--- src/rtl/stdp_learn_ctrl_pkg.sv ---
// Shared types and helpers for the STDP learning controller.
// Weight arithmetic runs on int so that the saturation compares cannot wrap.
package stdp_pkg;

  typedef enum logic [1:0] {
    IDLE  = 2'd0,
    READ  = 2'd1,
    WRITE = 2'd2
  } state_t;

  function automatic int trace_max(input int tr_width);
    return (1 << tr_width) - 1;
  endfunction

  function automatic int sat_inc(input int w, input int w_width);
    int w_max;
    w_max = (1 << w_width) - 1;
    return (w >= w_max) ? w_max : w + 1;
  endfunction

  function automatic int sat_dec(input int w);
    return (w <= 0) ? 0 : w - 1;
  endfunction

endpackage

--- src/rtl/stdp_learn_ctrl_if.sv ---
// Read-modify-write port between the learning controller and the weight store.
// Read data is expected one cycle after the address is presented.
interface stdp_learn_ctrl_if #(
  parameter int N_SYN   = 8,
  parameter int W_WIDTH = 4
);
  localparam int IDX_W = (N_SYN > 1) ? $clog2(N_SYN) : 1;

  logic [IDX_W-1:0]   w_addr;
  logic               w_wr_en;
  logic [W_WIDTH-1:0] w_wr_data;
  logic [W_WIDTH-1:0] w_rd_data;

  modport master (
    output w_addr,
    output w_wr_en,
    output w_wr_data,
    input  w_rd_data
  );

  modport slave (
    input  w_addr,
    input  w_wr_en,
    input  w_wr_data,
    output w_rd_data
  );

endinterface

--- src/rtl/stdp_learn_ctrl_tick_gen.sv ---
// Time-step divider: one-cycle tick every TICK_COUNT enabled cycles.
module stdp_tick_gen #(
  parameter logic [23:0] TICK_COUNT = 24'd10_000_000
) (
  input  logic clk,
  input  logic rst_n,
  input  logic i_ena,
  output logic o_tick
);

  logic [23:0] r_cnt;
  logic        w_last;

  assign w_last = (r_cnt == (TICK_COUNT - 24'd1));

  always_ff @(posedge clk or negedge rst_n) begin
    if (!rst_n) begin
      r_cnt <= '0;
    end else if (i_ena) begin
      r_cnt <= w_last ? '0 : r_cnt + 24'd1;
    end
  end

  // Gated by enable so a frozen counter parked on the last value stays silent.
  assign o_tick = i_ena & w_last;

endmodule

--- src/rtl/stdp_learn_ctrl.sv ---
// STDP learning controller: per-input traces, post-spike pending flag and a
// read-modify-write sweep over all synapse weights.
module stdp_learn_ctrl
  import stdp_pkg::*;
#(
  parameter int          N_SYN      = 8,
  parameter int          W_WIDTH    = 4,
  parameter int          TR_WIDTH   = 3,
  parameter logic [23:0] TICK_COUNT = 24'd10_000_000
) (
  input  logic               clk,
  input  logic               rst_n,
  input  logic               i_ena,
  input  logic               i_learn_en,
  input  logic [N_SYN-1:0]   i_pre_spike,
  input  logic               i_post_spike,
  stdp_learn_ctrl_if.master  wbus,
  output logic               o_busy,
  output logic               o_tick
);

  localparam int                  IDX_W     = (N_SYN > 1) ? $clog2(N_SYN) : 1;
  localparam logic [TR_WIDTH-1:0] TRACE_MAX = TR_WIDTH'(trace_max(TR_WIDTH));
  localparam logic [IDX_W-1:0]    LAST_IDX  = IDX_W'(N_SYN - 1);

  logic                w_tick;
  logic [TR_WIDTH-1:0] r_trace [N_SYN];
  logic [N_SYN-1:0]    r_snap_live;
  logic                r_post_pending;
  state_t              r_state;
  state_t              w_state_nxt;
  logic [IDX_W-1:0]    r_idx;
  logic [IDX_W-1:0]    w_idx_nxt;
  logic                w_start;

  stdp_tick_gen #(
    .TICK_COUNT(TICK_COUNT)
  ) u_tick_gen (
    .clk   (clk),
    .rst_n (rst_n),
    .i_ena (i_ena),
    .o_tick(w_tick)
  );

  assign o_tick = w_tick;

  always_ff @(posedge clk or negedge rst_n) begin
    if (!rst_n) begin
      for (int i = 0; i < N_SYN; i++) r_trace[i] <= '0;
    end else if (w_tick) begin
      for (int i = 0; i < N_SYN; i++) begin
        if (i_pre_spike[i])        r_trace[i] <= TRACE_MAX;
        else if (r_trace[i] != '0) r_trace[i] <= r_trace[i] - 1'b1;
      end
    end
  end

  // A spike arriving in the same cycle a sweep starts keeps the flag set.
  always_ff @(posedge clk or negedge rst_n) begin
    if (!rst_n) begin
      r_post_pending <= 1'b0;
    end else if (i_post_spike && i_ena) begin
      r_post_pending <= 1'b1;
    end else if (w_start) begin
      r_post_pending <= 1'b0;
    end
  end

  // The sweep only needs to know which traces were live when it began.
  always_ff @(posedge clk or negedge rst_n) begin
    if (!rst_n) begin
      r_state     <= IDLE;
      r_idx       <= '0;
      r_snap_live <= '0;
    end else begin
      r_state <= w_state_nxt;
      r_idx   <= w_idx_nxt;
      if (w_start) begin
        for (int i = 0; i < N_SYN; i++) r_snap_live[i] <= (r_trace[i] != '0);
      end
    end
  end

  always_comb begin
    w_state_nxt    = r_state;
    w_idx_nxt      = r_idx;
    w_start        = 1'b0;
    wbus.w_addr    = '0;
    wbus.w_wr_en   = 1'b0;
    wbus.w_wr_data = '0;
    o_busy         = 1'b0;
    case (r_state)
      IDLE: begin
        if (r_post_pending && i_learn_en && i_ena) begin
          w_start     = 1'b1;
          w_idx_nxt   = '0;
          w_state_nxt = READ;
        end
      end
      READ: begin
        o_busy      = 1'b1;
        wbus.w_addr = r_idx;
        w_state_nxt = WRITE;
      end
      WRITE: begin
        o_busy       = 1'b1;
        wbus.w_addr  = r_idx;
        wbus.w_wr_en = 1'b1;
        if (r_snap_live[r_idx]) begin
          wbus.w_wr_data = W_WIDTH'(sat_inc(int'(wbus.w_rd_data), W_WIDTH));
        end else begin
          wbus.w_wr_data = W_WIDTH'(sat_dec(int'(wbus.w_rd_data)));
        end
        if (r_idx == LAST_IDX) begin
          w_state_nxt = IDLE;
        end else begin
          w_idx_nxt   = r_idx + 1'b1;
          w_state_nxt = READ;
        end
      end
      default: begin
        w_state_nxt = IDLE;
      end
    endcase
  end

endmodule

--- src/flat_wrapper.sv ---
// flat-port wrapper written by rule: the top's interface ports become plain ports
module stdp_learn_ctrl_flat import stdp_pkg::*;
#(
  parameter int          N_SYN      = 8,
  parameter int          W_WIDTH    = 4,
  parameter int          TR_WIDTH   = 3,
  parameter logic [23:0] TICK_COUNT = 24'd10_000_000
)
  (clk, rst_n, i_ena, i_learn_en, i_pre_spike, i_post_spike, o_busy, o_tick, wbus_w_addr, wbus_w_wr_en, wbus_w_wr_data, wbus_w_rd_data);
  stdp_learn_ctrl_if #(.N_SYN(N_SYN), .W_WIDTH(W_WIDTH)) wbus_i ();
  input  logic clk;
  input  logic rst_n;
  input  logic i_ena;
  input  logic i_learn_en;
  input  logic [N_SYN-1:0] i_pre_spike;
  input  logic i_post_spike;
  output logic o_busy;
  output logic o_tick;
  output wire logic [$bits(wbus_i.w_addr)-1:0] wbus_w_addr;
  output wire logic [$bits(wbus_i.w_wr_en)-1:0] wbus_w_wr_en;
  output wire logic [$bits(wbus_i.w_wr_data)-1:0] wbus_w_wr_data;
  input wire logic [$bits(wbus_i.w_rd_data)-1:0] wbus_w_rd_data;
  assign wbus_w_addr = wbus_i.w_addr;
  assign wbus_w_wr_en = wbus_i.w_wr_en;
  assign wbus_w_wr_data = wbus_i.w_wr_data;
  assign wbus_i.w_rd_data = wbus_w_rd_data;
  stdp_learn_ctrl #(.N_SYN(N_SYN), .W_WIDTH(W_WIDTH), .TR_WIDTH(TR_WIDTH), .TICK_COUNT(TICK_COUNT)) u_core (.clk(clk), .rst_n(rst_n), .i_ena(i_ena), .i_learn_en(i_learn_en), .i_pre_spike(i_pre_spike), .i_post_spike(i_post_spike), .wbus(wbus_i), .o_busy(o_busy), .o_tick(o_tick));
endmodule
--- config.mk ---
export PLATFORM = ihp-sg13g2
export DESIGN_NAME = stdp_learn_ctrl_flat
export DESIGN_NICKNAME = d
export VERILOG_FILES = /design/src/rtl/stdp_learn_ctrl_pkg.sv /design/src/rtl/stdp_learn_ctrl_if.sv /design/src/rtl/stdp_learn_ctrl_tick_gen.sv /design/src/rtl/stdp_learn_ctrl.sv /design/src/flat_wrapper.sv
export SDC_FILE = /design/constraint.sdc
export NUM_CORES = 1
export LEC_CHECK = 0
export ABC_AREA = 1
export BUFFER_PORTS_ARGS = -buffer_cell sg13g2_buf_2
export CORE_UTILIZATION = 25
export CTS_CLUSTER_DIAMETER = 100
export DETAILED_ROUTE_END_ITERATION = 6
export GPL_ROUTABILITY_DRIVEN = 0
export PLACE_DENSITY_LB_ADDON = 0.1
export SLEW_MARGIN = 20
export SYNTH_ARGS = -nofsm -noshare
export SYNTH_HDL_FRONTEND = slang
export SYNTH_SLANG_ARGS = --single-unit
--- constraint.sdc ---
create_clock -name clk -period 1.4 [get_ports clk]
set_input_delay 0.21 -clock clk [delete_from_list [all_inputs] [get_ports clk]]
set_output_delay 0.21 -clock clk [all_outputs]
set_load 0.005 [all_outputs]
Word level (Yosys, flattened, before mapping) --
Cells that the tools add are included.
Word-level totals: output and inout port bits 10, register bits after elaboration 62, bits of input ports 17
Cells by class: add/subtract/negate cells 12, order comparisons 3, reduce and logical (&&, ||, !) cells 32, multiplexer cells 36, eq/ne operators 6, bitwise gates (word level) 1
Operator list (count):
- $mux W3 | 19
- $add A24 B1 Y24 const B | 1
- $eq A24 B24 Y1 const B | 1
- $mux W24 | 1
- $reduce_bool A3 Y1 | 8
- $sub A3 B1 Y3 const B | 8
- $reduce_bool A2 Y1 | 10
- $mux W4 | 4
- $reduce_and A2 Y1 | 8
- $mux W1 | 8
- $pmux W2 S3 | 1
- $pmux W3 S2 | 1
- $add A4 B1 Y4 const B | 1
- $ge A4 B4 Y1 const B | 1
- $le A4 B1 Y1 const B | 1
- $lt A3 B4 Y1 const B | 1
- $sub A4 B1 Y4 const B | 1
- $add A3 B1 Y3 const B | 1
- $bmux W1 S3 | 1
- $eq A3 B3 Y1 const B | 1
- $logic_and A1 B1 Y1 | 3
- $reduce_and A3 Y1 | 1
- $eq A2 B1 Y1 const B | 1
- $eq A2 B2 Y1 const B | 1
- other kinds (6) | 6

Longest topological paths before layout --
Gate-level depths: netlist of the first run.
depth after elaboration 6, mapped depth 12, mapped depth without buffers 10

By module --
A second synthesis of the first run with hierarchy kept.
Second synthesis, totals: cell total of the unflattened synthesis 354, area, all modules 5562.5 um^2
By module, submodules not included:
- stdp_learn_ctrl | area an instance 3497.7 um^2, cells each 235, seq. area each 1861.6 um^2, instances 1
- stdp_tick_gen | area an instance 2064.8 um^2, cells each 119, seq. area each 1175.7 um^2, instances 1

Worst setup path after synthesis of the first run --
Ideal clock, no wire load.
path kind reg2reg, from reg u_core.u_tick_gen.r_cnt[0], to reg u_core.r_trace[10] (netlist bit), slack 294 ps, library setup time 120 ps, required time 1280 ps, stages on the path, launching flop included 12, arrival time 986 ps, cells stage by stage dfrbpq_1 > nand2_2 > nor2b_2 > nand3_1 > nor2_2 > nand2b_2 > inv_2 > nand2_2 > buf_8 > buf_8 > o21ai_1 > nand2_1
On the way: cells in the longest elaborated chain, start to end 3
Ends and longest elaborated chain:
- start, declared | RTL line stdp_learn_ctrl_tick_gen.sv:11 | logic [23:0] r_cnt;
- start signal, assigned | RTL line stdp_learn_ctrl_tick_gen.sv:20 | r_cnt <= w_last ? '0 : r_cnt + 24'd1;
- $eq A24 B24 Y1 | RTL line stdp_learn_ctrl_tick_gen.sv:14 | assign w_last = (r_cnt == (TICK_COUNT - 24'd1));
- $and A1 B1 Y1 | RTL line stdp_learn_ctrl_tick_gen.sv:25 | assign o_tick = i_ena & w_last;
- $reduce_and A2 Y1 (no line)
- end signal, assigned by index | RTL line stdp_learn_ctrl.sv:52 | if (i_pre_spike[i]) r_trace[i] <= TRACE_MAX;
- end, declared | RTL line stdp_learn_ctrl.sv:27 | logic [TR_WIDTH-1:0] r_trace [N_SYN];
Every way passes these cells. A chain may end at the register's enable or synchronous reset.

Worst setup path after layout of the first run --
from reg u_core.r_idx[0], to out wbus_w_wr_data[1]
On the way: cells in the longest elaborated chain, start to end 4
Ends and longest elaborated chain:
- start, declared | RTL line stdp_learn_ctrl.sv:32 | logic [IDX_W-1:0] r_idx;
- start signal, assigned | RTL line stdp_learn_ctrl.sv:77 | r_idx <= w_idx_nxt;
- $bmux W1 S3 | RTL line stdp_learn_ctrl.sv:109 | if (r_snap_live[r_idx]) begin
- $mux W1 (not written as such) | RTL line stdp_learn_ctrl.sv:109
- $mux W4 | RTL line stdp_learn_ctrl.sv:109
- $mux W4 | RTL line stdp_learn_ctrl.sv:92 | case (r_state)
- end, declared | RTL line flat_wrapper.sv:21 | output wire logic [$bits(wbus_i.w_wr_data)-1:0] wbus_w_wr_data;
Every way passes these cells. The select of a mux whose other input is x is not followed.

==> results of run 1 <==
==> report_power, final <==
group	total [mW]	internal, mW	switching [mW]
Clock	2.35	1.71	0.636
Sequential	2.75	2.65	0.0993
Combinational	0.681	0.307	0.374
Total	5.78	4.67	1.11
==> final cells by class <==
class	count	area [sq um]
clock buffers	17	749
flip-flops and latches	62	3050
repair buffers	73	631
fillers	1496	15100
multi-input cells	240	2210
inverters	63	365
clock inverters	2	10.9
==> kinds of logic after synthesis <==
group           after synthesis  synth area share, %
xor+xnor                     11                 2.83
compound gates               83                 14.2
simple gates                146                 21.2
buf+inv                      69                 8.06
flops                        62                 53.8
==> worst max-delay path: stages (launching register included) <==
cell      delay (ns)
dfrbpq_2        0.21
buf_1           0.08
o21ai_1         0.09
nand3_1         0.11
nand2_2         0.08
buf_8           0.08
nor3_2          0.03
nor3_2          0.09
buf_2           0.10
==> registers in the layout, indices dropped and copies added, names as in the netlist <==
register                 flops
u_core.r_post_pending        1
u_core.r_trace              24
u_core.u_tick_gen.r_cnt     24
u_core.r_snap_live           8
u_core.r_state               2
u_core.r_idx                 3
==> repair_timing <==
item,CTS,global route
cloned,0,0
pin swaps,1,11
setup endpoints to repair,5,27
gates resized for setup,9,18
hold buffers,0,0
setup buffers,3,13
==> how the worst max path moves through the flow <==
stage | end | slack, ns | cells after the start
floorplan | u_core.r_trace[10] | 0.29 | 11
global placement | u_core.u_tick_gen.r_cnt[21] | 0.13 | 9
detailed placement | u_core.r_trace[23] | 0.11 | 11
CTS | wbus_w_wr_data[1] | 0.0009 | 9
global route | wbus_w_wr_data[1] | -0.07 | 8
finish | wbus_w_wr_data[1] | 0.02 | 8
==> metal layers <==
layer   global-route usage [%]  vias to the layer above  part of all wire, %
Metal5                       0                        -                    0
Metal3                    7.06                        8                   48
Metal4                       0                        0                 0.39
Metal1                       -                     1401                    -
Metal2                    9.34                     1100                   51
==> synth_stat cells (all sizes together) <==
cell     n  area (sq um)
a21o     6          76.2
a21oi   34           330
a22oi    3          32.5
and2     3          27.2
buf      6           107
dfrbpq  62          3040
inv     63           348
nand2   60           443
nand2b  11           105
nand3   10          90.7
nand3b   1          12.7
nand4    1          10.9
nor2    43           327
nor2b    5          52.6
nor3    10           105
nor4     2          21.8
o21ai   40           363
xnor2    5          72.6
xor2     6          87.1
==> through the flow <==
step | cells | instance area (sq um)
after floorplan | 371 | 5650
after global placement | 422 | 6030
after detailed placement | 422 | 6030
after CTS | 444 | 6840
after global routing | 457 | 7010
final | 457 | 7010
==> results.json, run 1 <==
{
  "status": "complete, but fails checks",
  "violations": "fanout limit",
  "drive_gt1_share_pct": 19.9,
  "metal2_length_um": 4900,
  "crit_path_end_kind": "primary output",
  "antenna_cells": 0,
  "cts.sink_count": 62,
  "leakagePower_nw": 975,
  "final_nets": 474,
  "clkLatencyLatePin_ns": 0.29,
  "route.metal3.wl_um": 4640,
  "dp_slack_ns": 0.107,
  "die_y_um": 185,
  "maxSlewViolCount": 0,
  "r2r_cells": 10,
  "power_mw": 5.78,
  "required_ns": 1.19,
  "worst_hold_path.num_cells": 2,
  "maxSlewHeadroom_pct": 87.8,
  "ys_types": 28,
  "final_util_pct": 31.8,
  "synth_nets": 388,
  "drt_first_pass_iters": 4,
  "hold_viol": 0,
  "routedWlPerCell_um": 21.0,
  "power_density_nw_per_um2": 824,
  "start_kind": "register",
  "ir_drop_uv": 15600,
  "syn2layout_area_growth_pct": 24.1,
  "drt_wl_total_um": 9580,
  "rows": 39,
  "cts_root_buffer": "buf_8",
  "grt_overflow": 0,
  "wl_metal4_um": 37,
  "syn_avg_cell_area_sq_um": 15.2,
  "rsz0062_at_grt": "yes",
  "drt_iter0_markers": 86,
  "grt_pass1_wl_um": 15600,
  "grt_usage_pct": 4.05,
  "drv_fanout": 1,
  "crit_start": "u_core.r_idx[0]",
  "ys_seq_area_share_pct": 53.8,
  "syn_inst": 371,
  "grt_pass1_vias": 2618,
  "drc": 0,
  "ant_nets": 0,
  "cts_made_buffers": 17,
  "die-area_sq_um": 34300,
  "finalCritPeriodShare_pct": 98.3,
  "arrival_ns": 1.17,
  "cap_violations": 0,
  "clk_pin_slew_ns": 0.03,
  "start_util_pct": 25.6,
  "vias": 2509,
  "hold_path.class": "in2reg",
  "synth_area_sq_um": 5650,
  "well_tap_count": 0,
  "fmax_ghz": 0.727,
  "critPathKind": "reg2out",
  "setup_viol": 0,
  "holdWs_ns": 0.0980,
  "min-delay-start": "i_ena",
  "tightest_slew_ns": 0.307,
  "layout_setup_ws_ns": 0.0243,
  "vias_per_cell": 5.49,
  "die_w_um": 185,
  "fin_worst_skew_ns": 0.00274,
  "reg2reg_from": "u_core.u_tick_gen.r_cnt[16]",
  "io_buffers": 26,
  "r2r_slack_ns": 0.13,
  "timing.rr.end": "u_core.r_trace[10]",
  "min_period_ns": 1.38,
  "antenna_found_initial": 0,
  "grt_max_degree": 17,
  "fin_setup_tns_ns": 0,
  "ys.warnings.count": 1,
  "clockBufferDepth": 2,
  "critPathMaxFanout": 7,
  "io_pins": 27,
  "synth_seq_cells": 62,
  "hold_path_end": "u_core.u_tick_gen.r_cnt[0]",
  "dp_hpwl_um": 7240,
  "htree_num_levels": 4,
  "final_cell_mix": "57 x inv_1, 57 x dfrbpq_1, 55 x nand2_1",
  "cts_tree": "done",
  "coreArea_sq_um": 22100
}
Power figures use the tool's default switching activity.
==> run 2, diff against run 1 <==
--- a/config.mk
+++ b/config.mk
@@ -8,6 +8,7 @@
 export ABC_AREA = 1
 export BUFFER_PORTS_ARGS = -buffer_cell sg13g2_buf_2
 export CORE_UTILIZATION = 25
+export CTS_BUF_LIST = sg13g2_buf_2 sg13g2_buf_4 sg13g2_buf_8
 export CTS_CLUSTER_DIAMETER = 100
 export DETAILED_ROUTE_END_ITERATION = 6
 export GPL_ROUTABILITY_DRIVEN = 0
==> results.json, run 2 (synthesized netlist as in run 1, its figures left out) <==
{
  "vias_per_cell": 5.51,
  "drt_wl_total_um": 9460,
  "die_w_um": 185,
  "die-area_sq_um": 34300,
  "final_util_pct": 29.8,
  "cts_tree": "done",
  "grt_overflow": 0,
  "coreArea_sq_um": 22100,
  "antenna_cells": 0,
  "vias": 2484,
  "cap_violations": 0,
  "fmax_ghz": 0.788,
  "start_kind": "register",
  "grt_max_degree": 17,
  "layout_setup_ws_ns": 0.131,
  "drt_first_pass_iters": 4,
  "status": "complete, but fails checks",
  "metal2_length_um": 4820,
  "dp_hpwl_um": 7240,
  "start_util_pct": 25.6,
  "rsz0062_at_grt": "yes",
  "hold_path.class": "in2reg",
  "io_buffers": 26,
  "rows": 39,
  "grt_pass1_vias": 2616,
  "n_fill_cell": 1537,
  "min-delay-start": "i_ena",
  "leakagePower_nw": 987,
  "critPathMaxFanout": 7,
  "reg_top3": "u_core.r_trace x24, u_core.u_tick_gen.r_cnt x24, u_core.r_snap_live x8",
  "ir_drop_uv": 9370,
  "crit_start": "u_core.r_idx[0]",
  "routedWlPerCell_um": 21.0,
  "maxSlewViolCount": 0,
  "setup_viol": 0,
  "fin_worst_skew_ns": 0.00440,
  "antenna_found_initial": 0,
  "use_metal4_pct": 0,
  "ant_nets": 0,
  "use_metal2_pct": 9.36,
  "cts_made_buffers": 17,
  "final_nets": 468,
  "top_usage_layer": "Metal2",
  "power_density_nw_per_um2": 725,
  "drv_fanout": 1,
  "required_ns": 1.19,
  "maxSlewHeadroom_pct": 87.5,
  "drc": 0,
  "clockBufferDepth": 2,
  "cts_root_buffer": "buf_8",
  "wl_metal4_um": 24,
  "well_tap_count": 0,
  "syn2layout_area_growth_pct": 16.5,
  "fin_cells": 451,
  "arrival_ns": 1.06,
  "grt_usage_pct": 4.03,
  "route.metal3.wl_um": 4620,
  "cts_hold_buffers": 0,
  "cts.sink_count": 62,
  "die_y_um": 185,
  "dp_cells": 422,
  "crit_path_end_kind": "primary output",
  "clk_pin_slew_ns": 0.03,
  "power_mw": 4.77,
  "dp_slack_ns": 0.107,
  "clkLatencyLatePin_ns": 0.22,
  "final_cell_mix": "58 x inv_1, 58 x dfrbpq_1, 56 x nand2_1",
  "critPathKind": "reg2out",
  "tightest_slew_ns": 0.313,
  "io_pins": 27,
  "violations": "fanout limit",
  "grt_use_metal3_pct": 6.97,
  "reg2reg_from": "u_core.u_tick_gen.r_cnt[16]",
  "drive_gt1_share_pct": 18.6,
  "finalCritPeriodShare_pct": 90.7,
  "htree_num_levels": 4,
  "hold_viol": 0,
  "drt_iter0_markers": 99,
  "grt_pass1_wl_um": 15600,
  "min_period_ns": 1.27
}
[run 2: changes by cell type in the layout (fill, tap and decap cells not counted), moves of 2 or more]
cell / previous run / this run
buf_16: 16 / 0
buf_8: 2 / 18
buf_1: 37 / 32
a21oi_1: 28 / 30
a21oi_2: 6 / 4
inv_4: 2 / 0
[run 2: layer usage]
layer / part of all wire, % / vias to the layer above
Metal5: 0 / -
Metal4: 0.25 / 0
Metal3: 49 / 9
Metal2: 51 / 1087
Metal1: - / 1388
[run 2: worst paths after layout]
check	endpoint	slack (ns)	cells past startpoint
min in group asynchronous	u_core.r_snap_live[3]	0.23	1
setup reg to reg	u_core.r_trace[13]	0.15	9
hold reg to reg	u_core.u_tick_gen.r_cnt[2]	0.27	1
hold / removal	u_core.u_tick_gen.r_cnt[0]	0.16	2
max in group asynchronous	u_core.r_idx[2]	0.75	3
setup / recovery	wbus_w_wr_data[1]	0.13	8
[run 2: cell type report]
class	count	area, sq um	area share [%]
timing repair buffer	67	586	8.90
sequential	62	3040	46.2
clock inverter	2	10.9	0.165
multi-input combinational	240	2190	33.2
clock buffer	17	401	6.09
inverter	63	356	5.40
[run 2: stage by stage]
step	area (sq um)	TNS [ns]	hold slack (ns)
after global placement	6030	0	0.265
after detailed placement	6030	0	0.268
after CTS	6450	-0.00435	0.152
final	6580	0	0.165
after floorplan	5650	0	0.250
after global routing	6580	-0.00700	0.154
[run 2: worst max-delay path, stage by stage, from the launching register on]
cell and delay [ns]:
dfrbpq_2 0.21, buf_1 0.08, o21ai_1 0.09, nand3_1 0.10, nand2_2 0.07, buf_8 0.08
nor3_2 0.03, nor3_2 0.07, buf_2 0.10
[run 2: where the power goes]
group / internal [mW] / switching (mW)
clock: 0.884 / 0.492
sequential: 2.65 / 0.100
combinational: 0.288 / 0.357
total: 3.82 / 0.949
[run 2: what timing repair did]
item                                    in CTS  in global routing
gates resized for setup                      3                 15
pin swaps                                    0                  6
endpoints found under the setup margin       3                 15
setup buffers                                0                 10
==> run 3, diff against run 2 <==
--- a/config.mk
+++ b/config.mk
@@ -7,6 +7,8 @@
 export LEC_CHECK = 0
 export ABC_AREA = 1
 export BUFFER_PORTS_ARGS = -buffer_cell sg13g2_buf_2
+export CELL_PAD_IN_SITES_DETAIL_PLACEMENT = 1
+export CELL_PAD_IN_SITES_GLOBAL_PLACEMENT = 2
 export CORE_UTILIZATION = 25
 export CTS_BUF_LIST = sg13g2_buf_2 sg13g2_buf_4 sg13g2_buf_8
 export CTS_CLUSTER_DIAMETER = 100
==> results.json, run 3 (synthesized netlist as in run 1, its figures left out) <==
{
  "power_density_nw_per_um2": 717,
  "vias_per_cell": 5.69,
  "routedWlPerCell_um": 23.1,
  "dp_cells": 421,
  "cts_root_buffer": "buf_8",
  "die-area_sq_um": 34300,
  "tightest_slew_ns": 0.232,
  "coreArea_sq_um": 22100,
  "clk_pin_slew_ns": 0.03,
  "drt_iter0_markers": 90,
  "cts_made_buffers": 17,
  "antenna_found_initial": 0,
  "violations": "fanout limit",
  "maxSlewHeadroom_pct": 90.8,
  "drv_fanout": 1,
  "ant_nets": 0,
  "start_util_pct": 25.6,
  "grt_pass1_vias": 2811,
  "drc": 0,
  "hold_path.class": "in2reg",
  "wl_metal4_um": 48,
  "die_w_um": 185,
  "layout_setup_ws_ns": 0.0955,
  "antenna_cells": 0,
  "fin_worst_skew_ns": 0.00256,
  "final_cell_mix": "59 x dfrbpq_1, 58 x inv_1, 56 x nand2_1",
  "clkLatencyLatePin_ns": 0.23,
  "grt_usage_pct": 4.42,
  "status": "complete, but fails checks",
  "grt_pass1_wl_um": 16900,
  "reg_top3": "u_core.r_trace x24, u_core.u_tick_gen.r_cnt x24, u_core.r_snap_live x8",
  "drt_wl_total_um": 10400,
  "metal2_length_um": 5070,
  "fin_setup_tns_ns": 0,
  "rows": 39,
  "drt_first_pass_iters": 4,
  "setup_viol": 0,
  "cts.sink_count": 62,
  "required_ns": 1.19,
  "arrival_ns": 1.09,
  "io_buffers": 26,
  "critPathKind": "reg2out",
  "finalCritPeriodShare_pct": 93.2,
  "clockBufferDepth": 2,
  "ir_drop_uv": 7090,
  "die_y_um": 185,
  "final_common_cell": "dfrbpq_1",
  "grt_overflow": 0,
  "htree_num_levels": 4,
  "dp_slack_ns": 0.0870,
  "holdWs_ns": 0.162,
  "grt_max_degree": 17,
  "syn2layout_area_growth_pct": 17.7,
  "cts_tree": "done",
  "drive_gt1_share_pct": 21.2,
  "rsz0062_at_grt": "yes",
  "maxSlewViolCount": 0,
  "n_fill_cell": 1622,
  "final_nets": 465,
  "min_period_ns": 1.30,
  "start_kind": "register",
  "dp_hpwl_um": 7980,
  "fin_cells": 448,
  "critPathMaxFanout": 4,
  "well_tap_count": 0,
  "final_util_pct": 30.1,
  "vias": 2548,
  "hold_viol": 0,
  "fmax_ghz": 0.767,
  "cap_violations": 0,
  "route.metal3.wl_um": 5250,
  "io_pins": 27,
  "leakagePower_nw": 958,
  "crit_path_end_kind": "primary output"
}
## run 3: final timing paths
path / endpoint / cells past startpoint / slack, ns / from
min in group asynchronous: u_core.r_trace[13] / 1 / 0.22 / rst_n
worst max register to register: u_core.r_trace[19] / 12 / 0.12 / u_core.u_tick_gen.r_cnt[1]
max in group asynchronous: u_core.u_tick_gen.r_cnt[5] / 3 / 0.79 / rst_n
worst max-delay path: wbus_w_wr_data[2] / 9 / 0.1 / u_core.r_idx[0]
worst min-delay path: u_core.u_tick_gen.r_cnt[0] / 2 / 0.16 / i_ena
worst min register to register: u_core.r_state[1] / 1 / 0.27 / u_core.r_state[1]
## run 3: worst max-delay path, cell delays in order, from the launching register on
cell and delay [ns]:
dfrbpq_2 0.20, buf_1 0.08, buf_1 0.07, o21ai_1 0.09
nand3_1 0.10, nand2_2 0.07, inv_2 0.04, o21ai_1 0.08
a21oi_1 0.05, buf_2 0.09
## run 3: through the flow
step,power (mW),cell area (sq um)
CTS,4.77,6500
global placement,3.33,6050
floorplan,3.07,5650
detailed placement,3.32,6050
finish,4.77,6650
global route,5.00,6650
## run 3: per-layer routing
metal / share of wire (%) / global-route usage (%) / vias to the layer above
Metal5: 0 / 0 / -
Metal4: 0.46 / 0 / 0
Metal3: 51 / 8.01 / 9
Metal2: 49 / 9.81 / 1144
Metal1: - / - / 1395
## run 3: report_power, final
group / total (mW) / internal (mW) / switching, mW
combinational: 0.617 / 0.261 / 0.357
clock: 1.40 / 0.885 / 0.518
sequential: 2.74 / 2.65 / 0.0960
total: 4.77 / 3.79 / 0.971
## run 3: area by class of cell
type                    instances  area [sq um]  share of cell area [%]
flip-flops and latches         62          3040                    45.8
clock inverters                 2          10.9                   0.164
multi-input cells             240          2240                    33.7
repair buffers                 64           595                    8.95
clock buffers                  17           401                    6.03
inverters                      63           359                    5.40
## run 3: timing repair
action,CTS,global route
setup buffers,3,5
pin swaps,1,7
endpoints found under the setup margin,3,27
hold buffers,0,0
resized for setup,5,23
